--- config.mk ---
export PLATFORM = asap7
export DESIGN_NAME = urv_writeback
export DESIGN_NICKNAME = d
export VERILOG_FILES = /design/src/rtl/urv_writeback_pkg.sv /design/src/rtl/urv_wb_load_align.sv /design/src/rtl/urv_writeback.sv
export SDC_FILE = /design/constraint.sdc
export NUM_CORES = 1
export LEC_CHECK = 0
export BUFFER_PORTS_ARGS = -buffer_cell BUFx2_ASAP7_75t_R
export CORE_MARGIN = 1.5
export CORE_UTILIZATION = 40
export CORNER = BC
export DETAILED_ROUTE_END_ITERATION = 6
export GPL_TIMING_DRIVEN = 0
export PLACE_DENSITY = 0.66
export SYNTH_ARGS = -nofsm -noshare
export SYNTH_HDL_FRONTEND = slang
export SYNTH_SLANG_ARGS = --single-unit
--- constraint.sdc ---
# times in ps, capacitances in fF
create_clock -name clk_i -period 230 [get_ports clk_i]
set_clock_uncertainty 5 [all_clocks]
set_input_delay 57.5 -clock clk_i [delete_from_list [all_inputs] [get_ports clk_i]]
set_output_delay 57.5 -clock clk_i [all_outputs]
set_load 10 [all_outputs]
--- src/rtl/urv_writeback_pkg.sv ---
// Shared definitions for the writeback stage: load funct3 codes and FSM state encoding.
package urv_writeback_pkg;

   localparam logic [2:0] FUNCT3_LB  = 3'b000;
   localparam logic [2:0] FUNCT3_LH  = 3'b001;
   localparam logic [2:0] FUNCT3_LW  = 3'b010;
   localparam logic [2:0] FUNCT3_LBU = 3'b100;
   localparam logic [2:0] FUNCT3_LHU = 3'b101;

   typedef enum logic [1:0] {
      WB_IDLE      = 2'd0,
      WB_WAIT_LOAD = 2'd1,
      WB_LOAD_WB   = 2'd2
   } wb_state_t;

   // x0 is hardwired to zero, so a write to it never reaches the register file.
   function automatic logic rd_writable(input logic [4:0] rd);
      return rd != '0;
   endfunction

endpackage

--- src/rtl/urv_wb_load_align.sv ---
// Load data alignment: selects byte/halfword/word from the memory word and sign/zero-extends it.
module urv_wb_load_align
   import urv_writeback_pkg::*;
(
   input  logic [2:0]  fun,
   input  logic [1:0]  addr,
   input  logic [31:0] data,
   output logic [31:0] result
);

   logic [7:0]  byte_sel;
   logic [15:0] half_sel;

   always_comb begin
      unique case (addr)
         2'd0:    byte_sel = data[7:0];
         2'd1:    byte_sel = data[15:8];
         2'd2:    byte_sel = data[23:16];
         default: byte_sel = data[31:24];
      endcase

      // addr[0] is ignored for halfwords; misaligned accesses trap before reaching here.
      half_sel = addr[1] ? data[31:16] : data[15:0];

      case (fun)
         FUNCT3_LB:  result = {{24{byte_sel[7]}}, byte_sel};
         FUNCT3_LH:  result = {{16{half_sel[15]}}, half_sel};
         FUNCT3_LBU: result = {24'h000000, byte_sel};
         FUNCT3_LHU: result = {16'h0000, half_sel};
         default:    result = data;
      endcase
   end

endmodule

--- src/rtl/urv_writeback.sv ---
// Writeback stage: registers execute results, completes loads, drives regfile write and W bypass.
// Optional load-abort timeout enabled by defining URV_WB_LOAD_TIMEOUT_EN.
module urv_writeback
   import urv_writeback_pkg::*;
#(
   parameter int unsigned LOAD_TIMEOUT = 255
)
(
   input  logic        clk_i,
   input  logic        rst_n_i,
   input  logic        x_valid_i,
   input  logic [4:0]  x_rd_i,
   input  logic        x_rd_write_i,
   input  logic [31:0] x_rd_value_i,
   input  logic        x_load_i,
   input  logic [2:0]  x_fun_i,
   input  logic [1:0]  x_dm_addr_i,
   input  logic [31:0] dm_data_l_i,
   input  logic        dm_load_done_i,
   output logic        w_stall_o,
   output logic [4:0]  w_rd_o,
   output logic [31:0] w_rd_value_o,
   output logic        w_rd_store_o,
   output logic        w_bypass_rd_write_o,
   output logic [31:0] w_bypass_rd_value_o,
   output logic        w_load_pending_o,
   output logic        w_load_error_o
);

   if (LOAD_TIMEOUT == 0 || LOAD_TIMEOUT > 255) begin : g_bad_timeout
      $error("urv_writeback: LOAD_TIMEOUT must be in 1..255");
   end

   wb_state_t   state, state_n;
   logic [4:0]  rd_q, rd_n;
   logic [31:0] value_q, value_n;
   logic        store_q, store_n;
   logic        pending_q, pending_n;
   logic [2:0]  fun_q, fun_n;
   logic [1:0]  addr_q, addr_n;
   logic [31:0] aligned;

`ifdef URV_WB_LOAD_TIMEOUT_EN
   logic [7:0]  cnt_q, cnt_n;
   logic        error_q, error_n;
`endif

   urv_wb_load_align u_align (
      .fun    (fun_q),
      .addr   (addr_q),
      .data   (dm_data_l_i),
      .result (aligned)
   );

   always_ff @(posedge clk_i or negedge rst_n_i) begin
      if (!rst_n_i) begin
         state     <= WB_IDLE;
         rd_q      <= '0;
         value_q   <= '0;
         store_q   <= 1'b0;
         pending_q <= 1'b0;
         fun_q     <= '0;
         addr_q    <= '0;
`ifdef URV_WB_LOAD_TIMEOUT_EN
         cnt_q     <= '0;
         error_q   <= 1'b0;
`endif
      end else begin
         state     <= state_n;
         rd_q      <= rd_n;
         value_q   <= value_n;
         store_q   <= store_n;
         pending_q <= pending_n;
         fun_q     <= fun_n;
         addr_q    <= addr_n;
`ifdef URV_WB_LOAD_TIMEOUT_EN
         cnt_q     <= cnt_n;
         error_q   <= error_n;
`endif
      end
   end

   always_comb begin
      state_n   = state;
      rd_n      = rd_q;
      value_n   = value_q;
      store_n   = 1'b0;
      pending_n = pending_q;
      fun_n     = fun_q;
      addr_n    = addr_q;
`ifdef URV_WB_LOAD_TIMEOUT_EN
      cnt_n     = cnt_q;
      error_n   = 1'b0;
`endif

      unique case (state)
         WB_WAIT_LOAD: begin
            if (dm_load_done_i) begin
               state_n   = WB_LOAD_WB;
               value_n   = aligned;
               store_n   = rd_writable(rd_q);
               pending_n = 1'b0;
`ifdef URV_WB_LOAD_TIMEOUT_EN
            end else if (cnt_q == 8'(LOAD_TIMEOUT - 1)) begin
               state_n   = WB_IDLE;
               pending_n = 1'b0;
               error_n   = 1'b1;
            end else begin
               cnt_n     = cnt_q + 8'd1;
`endif
            end
         end

         default: begin
            // IDLE and LOAD_WB both accept, which gives back-to-back issue after a load.
            state_n   = WB_IDLE;
            pending_n = 1'b0;
            if (x_valid_i) begin
               rd_n = x_rd_i;
               if (x_load_i) begin
                  state_n   = WB_WAIT_LOAD;
                  fun_n     = x_fun_i;
                  addr_n    = x_dm_addr_i;
                  pending_n = rd_writable(x_rd_i);
`ifdef URV_WB_LOAD_TIMEOUT_EN
                  cnt_n     = '0;
`endif
               end else begin
                  value_n = x_rd_value_i;
                  store_n = x_rd_write_i && rd_writable(x_rd_i);
               end
            end
         end
      endcase
   end

   assign w_stall_o           = (state == WB_WAIT_LOAD);
   assign w_rd_o              = rd_q;
   assign w_rd_value_o        = value_q;
   assign w_rd_store_o        = store_q;
   assign w_bypass_rd_write_o = store_q;
   assign w_bypass_rd_value_o = value_q;
   assign w_load_pending_o    = pending_q;

`ifdef URV_WB_LOAD_TIMEOUT_EN
   assign w_load_error_o = error_q;
`else
   assign w_load_error_o = 1'b0;
`endif

endmodule

==> results of run 1 <==
==> flip-flops by register name, indices dropped and copies added, names as in the netlist <==
| register | cells |
|---|---|
| w_bypass_rd_value_o | 32 |
| w_rd_o | 5 |
| fun_q | 3 |
| addr_q | 2 |
| state | 2 |
| w_bypass_rd_write_o | 1 |
| w_load_pending_o | 1 |
==> Yosys cell counts <==
library cell  number
AND5x1             1
AND2x4             3
AOI221x1          16
OR3x1              5
OA21x2            24
AND3x1            38
TIELOx1            1
OR2x2              4
BUFx2             56
AND4x1             1
INVx1             62
OR5x1              1
OA211x2            8
DFFASRHQNx1       46
AO21x1            40
BUFx6f             3
INVx2              1
TIEHIx1            1
AO22x1            11
AO32x1             2
OR4x1              1
OAI22x1            1
AND2x2            19
NAND2x1           18
AO221x1           14
INVx3              1
AOI211x1           1
AO222x2            1
NOR2x1             7
==> power by group through the flow <==
stage	registers [mW]	logic (mW)	clock network, mW
2_1_floorplan	0.448	1.06	0
3_3_place_gp	0.455	1.33	0
3_5_place_dp	0.455	1.34	0
4_1_cts	0.448	1.35	0.210
5_1_grt	0.453	1.38	0.217
6_report	0.448	1.34	0.207
==> final cells by class <==
cell class	count	area, um^2
sequential	46	17.4
fill	705	52.9
timing repair buffer	155	11.4
tie	47	2.06
buffer	59	4.56
tap	80	2.33
inverter	64	2.86
clock buffer	7	0.919
clock inverter	1	0.0875
multi-input combinational	216	23.3
==> repair_timing <==
action	in CTS	in global routing
setup endpoints to repair	11	1
setup buffers	2	1
hold buffers	0	0
resized for setup	4	3
pin swaps	0	1
==> per-layer routing <==
metal / track usage (%) / wire length, um / up-vias
M1: - / - / 1661
M2: 19.4 / 520 / 2311
M3: 15.9 / 620 / 335
M4: 2.97 / 166 / 103
M5: 4.84 / 133 / 2
M6: 0 / 0 / 0
M7: 0 / 0 / -
==> cell families after synthesis <==
| kind of cell | count (synthesis) |
|---|---|
| buffers and inverters | 123 |
| and+or+nand+nor | 98 |
| AOI/OAI and AO/OA | 118 |
| DFF | 46 |
| other | 2 |
==> final timing paths <==
path	end	slack, ps	cells past startpoint
hold reg to reg	w_bypass_rd_value_o[16]	40	1
hold / removal	addr_q[0]	20	2
setup / recovery	w_stall_o	6	5
max in group asynchronous	w_bypass_rd_value_o[19]	151	1
min in group asynchronous	w_bypass_rd_value_o[14]	34	1
setup reg to reg	w_bypass_rd_value_o[18]	16	6
==> worst max-delay path, delay by kind of cell (launching register included) <==
family                 cells  cell delay (ps)
flip-flops                 1               45
buffers and inverters      4               58
AND/OR/NAND/NOR            1               11
==> Implementation_results.wiki, run 1 <==
{| class="wikitable"
! Metric !! Value
|-
| Launch point of the worst hold path || x_dm_addr_i[0]
|-
| Category of the critical setup timing path || flop to primary output
|-
| Proportion of total power due to net switching || 52.7%
|-
| Count of endpoints failing setup in the final report || 0
|-
| Share of the cycle needed by the critical path after routing || 97.3%
|-
| Max clock buf depth || 2
|-
| Via count of the first global-routing pass || 4124
|-
| Aggregate routed wire length || 1.44 mm
|-
| Die Y-Extent || 14.0 um
|-
| Kind of capture point of the worst setup path || primary output
|-
| Total Power Consumption || 2.00 mW
|-
| Post-synthesis cell type with the largest combined area || DFFASRHQNx1
|-
| # H-tree levels || 2
|-
| Utilization after layout || 55.1%
|-
| Net total in the final layout || 674
|-
| Clock input transition at the sequential cells of the worst setup and hold paths || 21 ps
|-
| Syn Std Cell Area || 48.1 um^2
|-
| CP max-delay cell || DFFASRHQNx1
|-
| Xor/xnor share of the synthesized area || 0%
|-
| Maximum resistive drop on vdd || 14.2 mV
|-
| Count of final hold-check violations || 0
|-
| GRT overflow || 0
|-
| Max transition margin || 49.9%
|-
| Worst min path class || input port to flop
|-
| Total power per unit cell area || 30700 nW/um^2
|-
| Sum of net half-perimeters after detailed placement || 1.18 mm
|-
| Number of antenna-violating nets in the routed design || 0
|-
| Psw || 1.05 mW
|-
| Drt wl/cell || 2.13 um
|-
| CTS root buffer || BUFx4
|-
| Routability Congestion || 0.601
|-
| Static leakage || 31.9 nW
|-
| Number of sinks handled by clock tree synthesis || 46
|-
| Worst-skew pair later-pin latency || 44 ps
|-
| Min Hold Slack || 19.6 ps
|-
| Post-synthesis share of cell area spent on and, or, nand and nor gates || 18.4%
|-
| Most frequent cells in the layout || BUFx2, INVx1, DFFASRHQNx1, TIEHIx1, AO21x1
|-
| Area of the die || 195 um^2
|-
| Data arrival at the endpoint of the critical path || 161 ps
|-
| CTS tree || done
|-
| Portion of total power attributed to sequential cells || 22.4%
|-
| Maxcap violations || 0
|-
| Total clock buffers created by CTS || 5
|-
| Combinational fraction of design power || 67.2%
|-
| Internal power component || 0.944 mW
|-
| Initial core utilization || 40.8%
|-
| Number of vias after detailed routing || 4412
|-
| Cells along the critical path || INVx2 > NAND2x2 > INVx1 > BUFx4f > BUFx6f
|-
| Launch point of the worst reg-to-reg path || fun_q[0]
|-
| Overall track demand over capacity in global routing || 8.74%
|-
| Fraction of power consumed by the clock network || 10.4%
|-
| Required time of the critical path || 168 ps
|-
| Mean instance size in the synthesized netlist || 0.124 um^2
|-
| Proportion of layout cells with a drive suffix above 1 || 47.9%
|-
| Final Non-Filler Cells || 675
|-
| Final critical delay including setup and external delays || 224 ps
|-
| Fraction of post-synthesis cell area in the top cell type by area || 36.3%
|-
| Fraction of the mapped netlist area in adder cells || 0%
|-
| Placed cell areas || 63.5 um^2
|-
| Placed insts || 664
|-
| Global-route wire length before repair || 2.16 mm
|-
| Growth of design area from synthesis to finish || 35.0%
|-
| Post-route setup TNS || 0 ps
|-
| Die span in x || 14.0 um
|-
| Maximum frequency from static timing analysis || 4.47 GHz
|-
| Crit path launch type || flop
|-
| Largest net degree at the start of global routing || 47
|-
| Compound-Gate Fraction of Synth Area || 29.9%
|-
| Maximum fanout encountered on the critical timing path || 10
|-
| Initial DRC count || 125
|-
| Combinational family with the most area after synthesis || compound AO/OA/AOI/OAI gates
|-
| Floorplan Core Area || 118 um^2
|-
| Dpl ws || -7.30 ps
|-
| Worst Max-Slew Pin Slew || 160 ps
|-
| First-pass DRT Iterations || 6
|-
| Cell area after layout || 64.9 um^2
|-
| Seq cells post-synth || 46
|-
| FP Rows || 40
|-
| Post-route worst setup slack || 6.23 ps
|-
| Share of the yosys chip area belonging to registers || 36.3%
|-
| Yosys warnings || 1
|-
| Most common cell after layout, fill and taps aside || BUFx2
|-
| Status || complete, no violations
|-
| Cell count after synthesis || 387
|-
| Source of the critical timing path || state[0]
|-
| Count of unique library cells instantiated by Yosys || 29
|-
| I/O Buffers || 152
|-
| Max Transition Viols Final || 0
|-
| Main area contributors after synthesis || DFFASRHQNx1, BUFx2, AO21x1, AND3x1, AOI221x1
|-
| Ports placed on the boundary || 154
|-
| Slowest stage delay, CP || 45 ps
|-
| Number of remaining DRC errors || 0
|-
| Post-DR vias/cell || 6.54
|-
| Antenna cell count || 0
|}
No activity file was read; power rests on OpenSTA's default activity.
==> run 2, diff against run 1 <==
--- a/config.mk
+++ b/config.mk
@@ -6,11 +6,11 @@
 export NUM_CORES = 1
 export LEC_CHECK = 0
 export BUFFER_PORTS_ARGS = -buffer_cell BUFx2_ASAP7_75t_R
-export CORE_MARGIN = 1.5
 export CORE_UTILIZATION = 40
 export CORNER = BC
 export DETAILED_ROUTE_END_ITERATION = 6
 export GPL_TIMING_DRIVEN = 0
+export HOLD_SLACK_MARGIN = 15.0
 export PLACE_DENSITY = 0.66
 export SYNTH_ARGS = -nofsm -noshare
 export SYNTH_HDL_FRONTEND = slang
==> Implementation_results.wiki, run 2 (synthesized netlist as in run 1, its figures left out) <==
{| class="wikitable"
! Metric !! Value
|-
| # H-tree levels || 2 (unchanged)
|-
| RSZ-0062 raised after global routing || no
|-
| Clock input transition at the sequential cells of the worst setup and hold paths || 21 ps (about the same)
|-
| First-pass DRT Iterations || 4 (-2)
|-
| Crit path launch type || flop
|-
| I/O Buffers || 152 (unchanged)
|-
| Internal power component || 0.901 mW (-4.5%)
|-
| Most frequent cells in the layout || BUFx2, INVx1, DFFASRHQNx1, TIEHIx1, AO21x1
|-
| Drt wl/cell || 2.05 um (-3.8%)
|-
| Area of the die || 168 um^2 (-14%)
|-
| Max Transition Viols Final || 0 (unchanged)
|-
| Post-route setup TNS || 0 ps (unchanged)
|-
| Slowest stage delay, CP || 45 ps (about the same)
|-
| Status || complete, no violations
|-
| Initial core utilization || 40.8% (unchanged)
|-
| Antenna cell count || 0 (unchanged)
|-
| Share of the cycle needed by the critical path after routing || 96.4% (-0.92 points)
|-
| Portion of total power attributed to sequential cells || 22.9% (+0.5 points)
|-
| Floorplan Core Area || 118 um^2 (unchanged)
|-
| Fraction of power consumed by the clock network || 8.7% (-1.7 points)
|-
| Worst setup slack for register-to-register paths || 19 ps (+2 ps)
|-
| Kind of capture point of the worst setup path || primary output
|-
| Die Y-Extent || 13.0 um (-7.2%)
|-
| Maxcap violations || 0 (unchanged)
|-
| Capture point of the critical path || w_stall_o
|-
| Final critical delay including setup and external delays || 222 ps (-2.11 ps)
|-
| Worst Max-Slew Pin Slew || 162 ps (+1.82 ps)
|-
| Total clock buffers created by CTS || 5 (unchanged)
|-
| Worst min path class || input port to flop
|-
| Maximum frequency from static timing analysis || 4.51 GHz (+0.95%)
|-
| CTS tree || done
|-
| Layout filler cell count || 697 (-1.1%)
|-
| Placed insts || 664 (unchanged)
|-
| Routability Congestion || 0.629 (+4.6%)
|-
| Combinational fraction of design power || 68.4% (+1.2 points)
|-
| Reg2reg end || w_bypass_rd_value_o[0]
|-
| Largest net degree at the start of global routing || 47 (unchanged)
|-
| Family with the most delay on the worst path || buffers and inverters
|-
| Number of remaining DRC errors || 0 (unchanged)
|-
| Wire length on M4 || 171 um (+3.0%)
|-
| Required time of the critical path || 168 ps (about the same)
|-
| Overall track demand over capacity in global routing || 9.84% (+1.1 points)
|-
| Ports placed on the boundary || 154 (unchanged)
|-
| Global-route wire length before repair || 2.08 mm (-4.1%)
|-
| Sum of net half-perimeters after detailed placement || 1.12 mm (-5.7%)
|-
| Maximum resistive drop on vdd || 11.7 mV (-18%)
|-
| Count of endpoints failing setup in the final report || 0 (unchanged)
|-
| Buf/Inv on CP || 4 (unchanged)
|-
| CP max-delay cell || DFFASRHQNx1
|-
| Total Power Consumption || 1.96 mW (-1.9%)
|-
| Count of final hold-check violations || 0 (unchanged)
|-
| Via count of the first global-routing pass || 4274 (+3.6%)
|-
| Aggregate routed wire length || 1.39 mm (-3.8%)
|-
| GRT overflow || 0 (unchanged)
|-
| Cell count of the worst reg-to-reg path || 6 (unchanged)
|-
| Total power per unit cell area || 30200 nW/um^2 (-1.6%)
|-
| Max clock buf depth || 2 (unchanged)
|-
| Number of flip-flops under the largest register name || 32 (unchanged)
|-
| Static leakage || 31.6 nW (-0.69%)
|-
| Source of the critical timing path || state[0]
|-
| Total number of cells along the worst setup path || 5 (unchanged)
|-
| Psw || 1.06 mW (+0.46%)
|-
| Cells along the critical path || INVx2 > NAND2x2 > INVx1 > BUFx6f > BUFx6f
|-
| Most common cell after layout, fill and taps aside || BUFx2
|-
| Routed wl M3 || 637 um (+2.7%)
|-
| Final Non-Filler Cells || 675 (unchanged)
|-
| Proportion of layout cells with a drive suffix above 1 || 47.9% (unchanged)
|-
| Most frequent cell on the critical path || BUFx6f
|-
| Data arrival at the endpoint of the critical path || 159 ps (-2 ps)
|-
| Utilization after layout || 54.9% (-0.19 points)
|-
| Launch point of the worst reg-to-reg path || state[1]
|-
| Number of vias after detailed routing || 4386 (-0.59%)
|-
| Post-DR vias/cell || 6.50 (-0.59%)
|-
| Post-cts hold buffer count || 0 (unchanged)
|-
| Number of antenna-violating nets in the routed design || 0 (unchanged)
|-
| Initial DRC count || 104 (-17%)
|-
| Category of the critical setup timing path || flop to primary output
|-
| Worst-skew pair later-pin latency || 44 ps (about the same)
|-
| Min Hold Slack || 19.5 ps (-0.0392 ps)
|-
| Growth of design area from synthesis to finish || 34.6%
|-
| Maximum fanout encountered on the critical timing path || 10 (unchanged)
|-
| FP Rows || 40 (unchanged)
|-
| Number of sinks handled by clock tree synthesis || 46 (unchanged)
|-
| M2 wire length || 481 um (-7.5%)
|-
| Die span in x || 13.0 um (-7.2%)
|-
| Net total in the final layout || 674 (unchanged)
|-
| CTS root buffer || BUFx4
|-
| Max transition margin || 49.4% (-0.57 points)
|-
| Proportion of total power due to net switching || 54.0% (+1.3 points)
|}
[run 2: cell count changes in the layout (fill, tap and decap cells not counted), sizes merged]
cell | previous run | this run
BUF | 221 | 219
INV | 65 | 67
[run 2: timing repair]
item | 4_1_cts | 5_1_grt
pin swaps | 0 | 1
gates resized for setup | 4 | 4
setup endpoints to repair | 11 | 1
setup buffers | 2 | 1
[run 2: area by class of cell]
type                       count  area [um^2]  share of cell area, %
buffer                        59         4.59                   7.10
clock buffer                   5        0.510                  0.789
clock inverter                 3        0.248                  0.383
inverter                      64         2.86                   4.42
multi-input combinational    216         23.3                   35.9
sequential                    46         17.4                   26.9
tap                           80         2.33                   3.61
tie                           47         2.06                   3.18
timing repair buffer         155         11.4                   17.6
[run 2: layer usage]
layer	vias to the layer above	global-route usage, %
M2	2273	21.3
M7	-	0
M6	0	0
M3	351	19.3
M1	1661	-
M5	2	4.28
M4	99	3.73
[run 2: stage by stage]
stage,worst slack [ps],cell area (um^2)
2_1_floorplan,13.4,50.1
3_3_place_gp,-7.80,63.5
3_5_place_dp,-6.78,63.5
4_1_cts,-6.81,64.5
5_1_grt,1.19,64.7
6_report,8.33,64.7
[run 2: how the worst min path moves through the flow]
stage | to | cells past startpoint | slack, ps | startpoint
2_1_floorplan | addr_q[0] | 0 | 36 | rst_n_i
3_3_place_gp | w_bypass_rd_value_o[20] | 1 | 40 | w_bypass_rd_value_o[20]
3_5_place_dp | w_bypass_rd_value_o[27] | 1 | 40 | w_bypass_rd_value_o[27]
4_1_cts | addr_q[0] | 2 | 18 | x_dm_addr_i[0]
5_1_grt | addr_q[0] | 2 | 18 | x_dm_addr_i[0]
6_report | addr_q[0] | 2 | 20 | x_dm_addr_i[0]
[run 2: power by group through the flow]
stage	Clock, mW	Sequential, mW	Combinational (mW)
floorplan	0	0.448	1.06
global placement	0	0.456	1.33
detailed placement	0	0.455	1.34
CTS	0.173	0.447	1.34
global route	0.181	0.452	1.38
finish	0.169	0.448	1.34
==> run 3, diff against run 2 <==
--- a/config.mk
+++ b/config.mk
@@ -11,7 +11,7 @@
 export DETAILED_ROUTE_END_ITERATION = 6
 export GPL_TIMING_DRIVEN = 0
 export HOLD_SLACK_MARGIN = 15.0
-export PLACE_DENSITY = 0.66
+export PLACE_DENSITY = 0.72
 export SYNTH_ARGS = -nofsm -noshare
 export SYNTH_HDL_FRONTEND = slang
 export SYNTH_SLANG_ARGS = --single-unit
==> Implementation_results.wiki, run 3 (synthesized netlist as in run 1, its figures left out) <==
{| class="wikitable"
! Metric !! Value
|-
| Status || complete, no violations
|-
| Net total in the final layout || 674 (unchanged)
|-
| Sum of net half-perimeters after detailed placement || 1.13 mm (+1.5%)
|-
| Post-DR vias/cell || 6.55 (+0.73%)
|-
| Count of endpoints failing setup in the final report || 0 (unchanged)
|-
| Total power per unit cell area || 30600 nW/um^2 (+1.3%)
|-
| Source of the critical timing path || state[0]
|-
| Post-route worst setup slack || 9.43 ps (+1.10 ps)
|-
| Number of sinks handled by clock tree synthesis || 46 (unchanged)
|-
| Psw || 1.06 mW (+0.45%)
|-
| M2 wire length || 471 um (-2.1%)
|-
| Via count of the first global-routing pass || 4340 (+1.5%)
|-
| Maxcap violations || 0 (unchanged)
|-
| Share of the cycle needed by the critical path after routing || 95.9% (-0.48 points)
|-
| # H-tree levels || 2 (unchanged)
|-
| Area of the die || 168 um^2 (unchanged)
|-
| Launch point of the worst hold path || x_fun_i[0]
|-
| Antenna cell count || 0 (unchanged)
|-
| Routability Congestion || 0.618 (-1.7%)
|-
| Crit path launch type || flop
|-
| Maximum frequency from static timing analysis || 4.53 GHz (+0.50%)
|-
| Utilization after layout || 55.1% (+0.21 points)
|-
| Cells along the critical path || INVx2 > NAND2x2 > INVx2 > BUFx6f > BUFx6f
|-
| Aggregate routed wire length || 1.39 mm (about the same)
|-
| Count of final hold-check violations || 0 (unchanged)
|-
| CTS root buffer || BUFx4
|-
| Data arrival at the endpoint of the critical path || 158 ps (about the same)
|-
| Fraction of power consumed by the clock network || 10.0% (+1.3 points)
|-
| Growth of design area from synthesis to finish || 35.1%
|-
| Worst-skew pair later-pin latency || 44 ps (about the same)
|-
| Portion of total power attributed to sequential cells || 22.5% (-0.4 points)
|-
| Max Transition Viols Final || 0 (unchanged)
|-
| CTS tree || done
|-
| Dpl ws || -10.4 ps (-3.58 ps)
|-
| Required time of the critical path || 168 ps (about the same)
|-
| Family with the most delay on the worst path || buffers and inverters
|-
| Initial DRC count || 89 (-14%)
|-
| Die span in x || 13.0 um (unchanged)
|-
| Buf/Inv on CP || 4 (unchanged)
|-
| Max transition margin || 45.4% (-4.0 points)
|-
| Most frequent cells in the layout || BUFx2, INVx1, DFFASRHQNx1, TIEHIx1, AO21x1
|-
| Die Y-Extent || 13.0 um (unchanged)
|-
| Category of the critical setup timing path || flop to primary output
|-
| Number of vias after detailed routing || 4418 (+0.73%)
|-
| Proportion of layout cells with a drive suffix above 1 || 48.1% (+0.17 points)
|-
| Drt wl/cell || 2.05 um (about the same)
|-
| FP Rows || 40 (unchanged)
|-
| CP max-delay cell || DFFASRHQNx1
|-
| Global-route wire length before repair || 2.09 mm (+0.58%)
|-
| RSZ-0062 raised after global routing || no
|-
| Combinational fraction of design power || 67.4% (-1.0 points)
|-
| Cell area after layout || 65.0 um^2 (+0.38%)
|-
| Maximum fanout encountered on the critical timing path || 10 (unchanged)
|-
| Ports placed on the boundary || 154 (unchanged)
|-
| GRT overflow || 0 (unchanged)
|-
| Final critical delay including setup and external delays || 221 ps (-1.10 ps)
|-
| Internal power component || 0.930 mW (+3.2%)
|-
| Number of antenna-violating nets in the routed design || 0 (unchanged)
|-
| Kind of capture point of the worst setup path || primary output
|-
| Total clock buffers created by CTS || 5 (unchanged)
|-
| Slowest stage delay, CP || 45 ps (about the same)
|-
| Most common cell after layout, fill and taps aside || BUFx2
|-
| Proportion of total power due to net switching || 53.3% (-0.66 points)
|-
| Static leakage || 31.9 nW (+0.93%)
|-
| Routed wl M3 || 639 um (+0.31%)
|-
| Initial core utilization || 40.8% (unchanged)
|-
| Max clock buf depth || 2 (unchanged)
|-
| Maximum resistive drop on vdd || 11.1 mV (-4.9%)
|-
| Min Hold Slack || 18.5 ps (-1.06 ps)
|-
| Layout filler cell count || 659 (-5.5%)
|-
| Launch point of the worst reg-to-reg path || fun_q[0]
|-
| Wire length on M4 || 198 um (+16%)
|-
| Overall track demand over capacity in global routing || 9.83% (-0.014 points)
|-
| Worst min path class || input port to flop
|-
| I/O Buffers || 152 (unchanged)
|-
| Number of flip-flops under the largest register name || 32 (unchanged)
|-
| Number of remaining DRC errors || 0 (unchanged)
|-
| Largest net degree at the start of global routing || 47 (unchanged)
|-
| Placed cell areas || 63.5 um^2 (unchanged)
|-
| Clock input transition at the sequential cells of the worst setup and hold paths || 22 ps (about the same)
|-
| First-pass DRT Iterations || 4 (unchanged)
|-
| Worst Max-Slew Pin Slew || 175 ps (+12.7 ps)
|-
| Total Power Consumption || 1.99 mW (+1.7%)
|-
| Floorplan Core Area || 118 um^2 (unchanged)
|}
run 3: power by group through the flow:
stage	Sequential (mW)	Clock, mW	Combinational, mW
2_1_floorplan	0.448	0	1.06
3_3_place_gp	0.456	0	1.33
3_5_place_dp	0.456	0	1.34
4_1_cts	0.449	0.199	1.34
5_1_grt	0.454	0.208	1.38
6_report	0.449	0.200	1.34
run 3: worst register-to-register path, stage by stage, from the launching register on:
cell	delay, ps
DFFASRHQNx1	64
INVx2	24
AND2x4	25
AO222x2	32
AOI211x1	19
BUFx6f	22
AOI221x1	16
run 3: final cells by class:
cell class	count	area (um^2)	share of cell area [%]
multi-input combinational	216	23.3	35.8
clock inverter	2	0.190	0.292
tie	47	2.06	3.16
sequential	46	17.4	26.8
clock buffer	6	0.744	1.14
tap	80	2.33	3.59
buffer	59	4.59	7.07
timing repair buffer	155	11.5	17.7
inverter	64	2.87	4.42
run 3: metrics by stage:
stage	std cells	setup TNS (ps)
after floorplan	432	0
after global placement	664	-77.7
after detailed placement	664	-94.9
after CTS	674	-4.87
after global routing	675	0
final	675	0
run 3: final timing paths:
check / end / slack (ps) / depth (start not counted)
worst max-delay path: w_stall_o / 9 / 5
min in group asynchronous: w_bypass_rd_value_o[0] / 26 / 1
max in group asynchronous: w_bypass_rd_value_o[16] / 149 / 1
worst max register to register: w_bypass_rd_value_o[22] / 18 / 6
worst min register to register: w_bypass_rd_value_o[28] / 41 / 1
worst min-delay path: fun_q[0] / 18 / 2
run 3: metal layers:
layer / GRT usage, % / share of wire [%] / vias up
M7: 0 / 0 / -
M2: 21.1 / 34 / 2288
M1: - / - / 1661
M6: 0 / 0 / 0
M4: 4.26 / 14 / 86
M5: 3.66 / 5.5 / 0
M3: 19.4 / 46 / 383
run 3: what timing repair did:
action,in CTS,in global routing
hold buffers,0,0
resized for setup,5,4
setup endpoints to repair,11,1
pin swaps,0,1
setup buffers,2,1
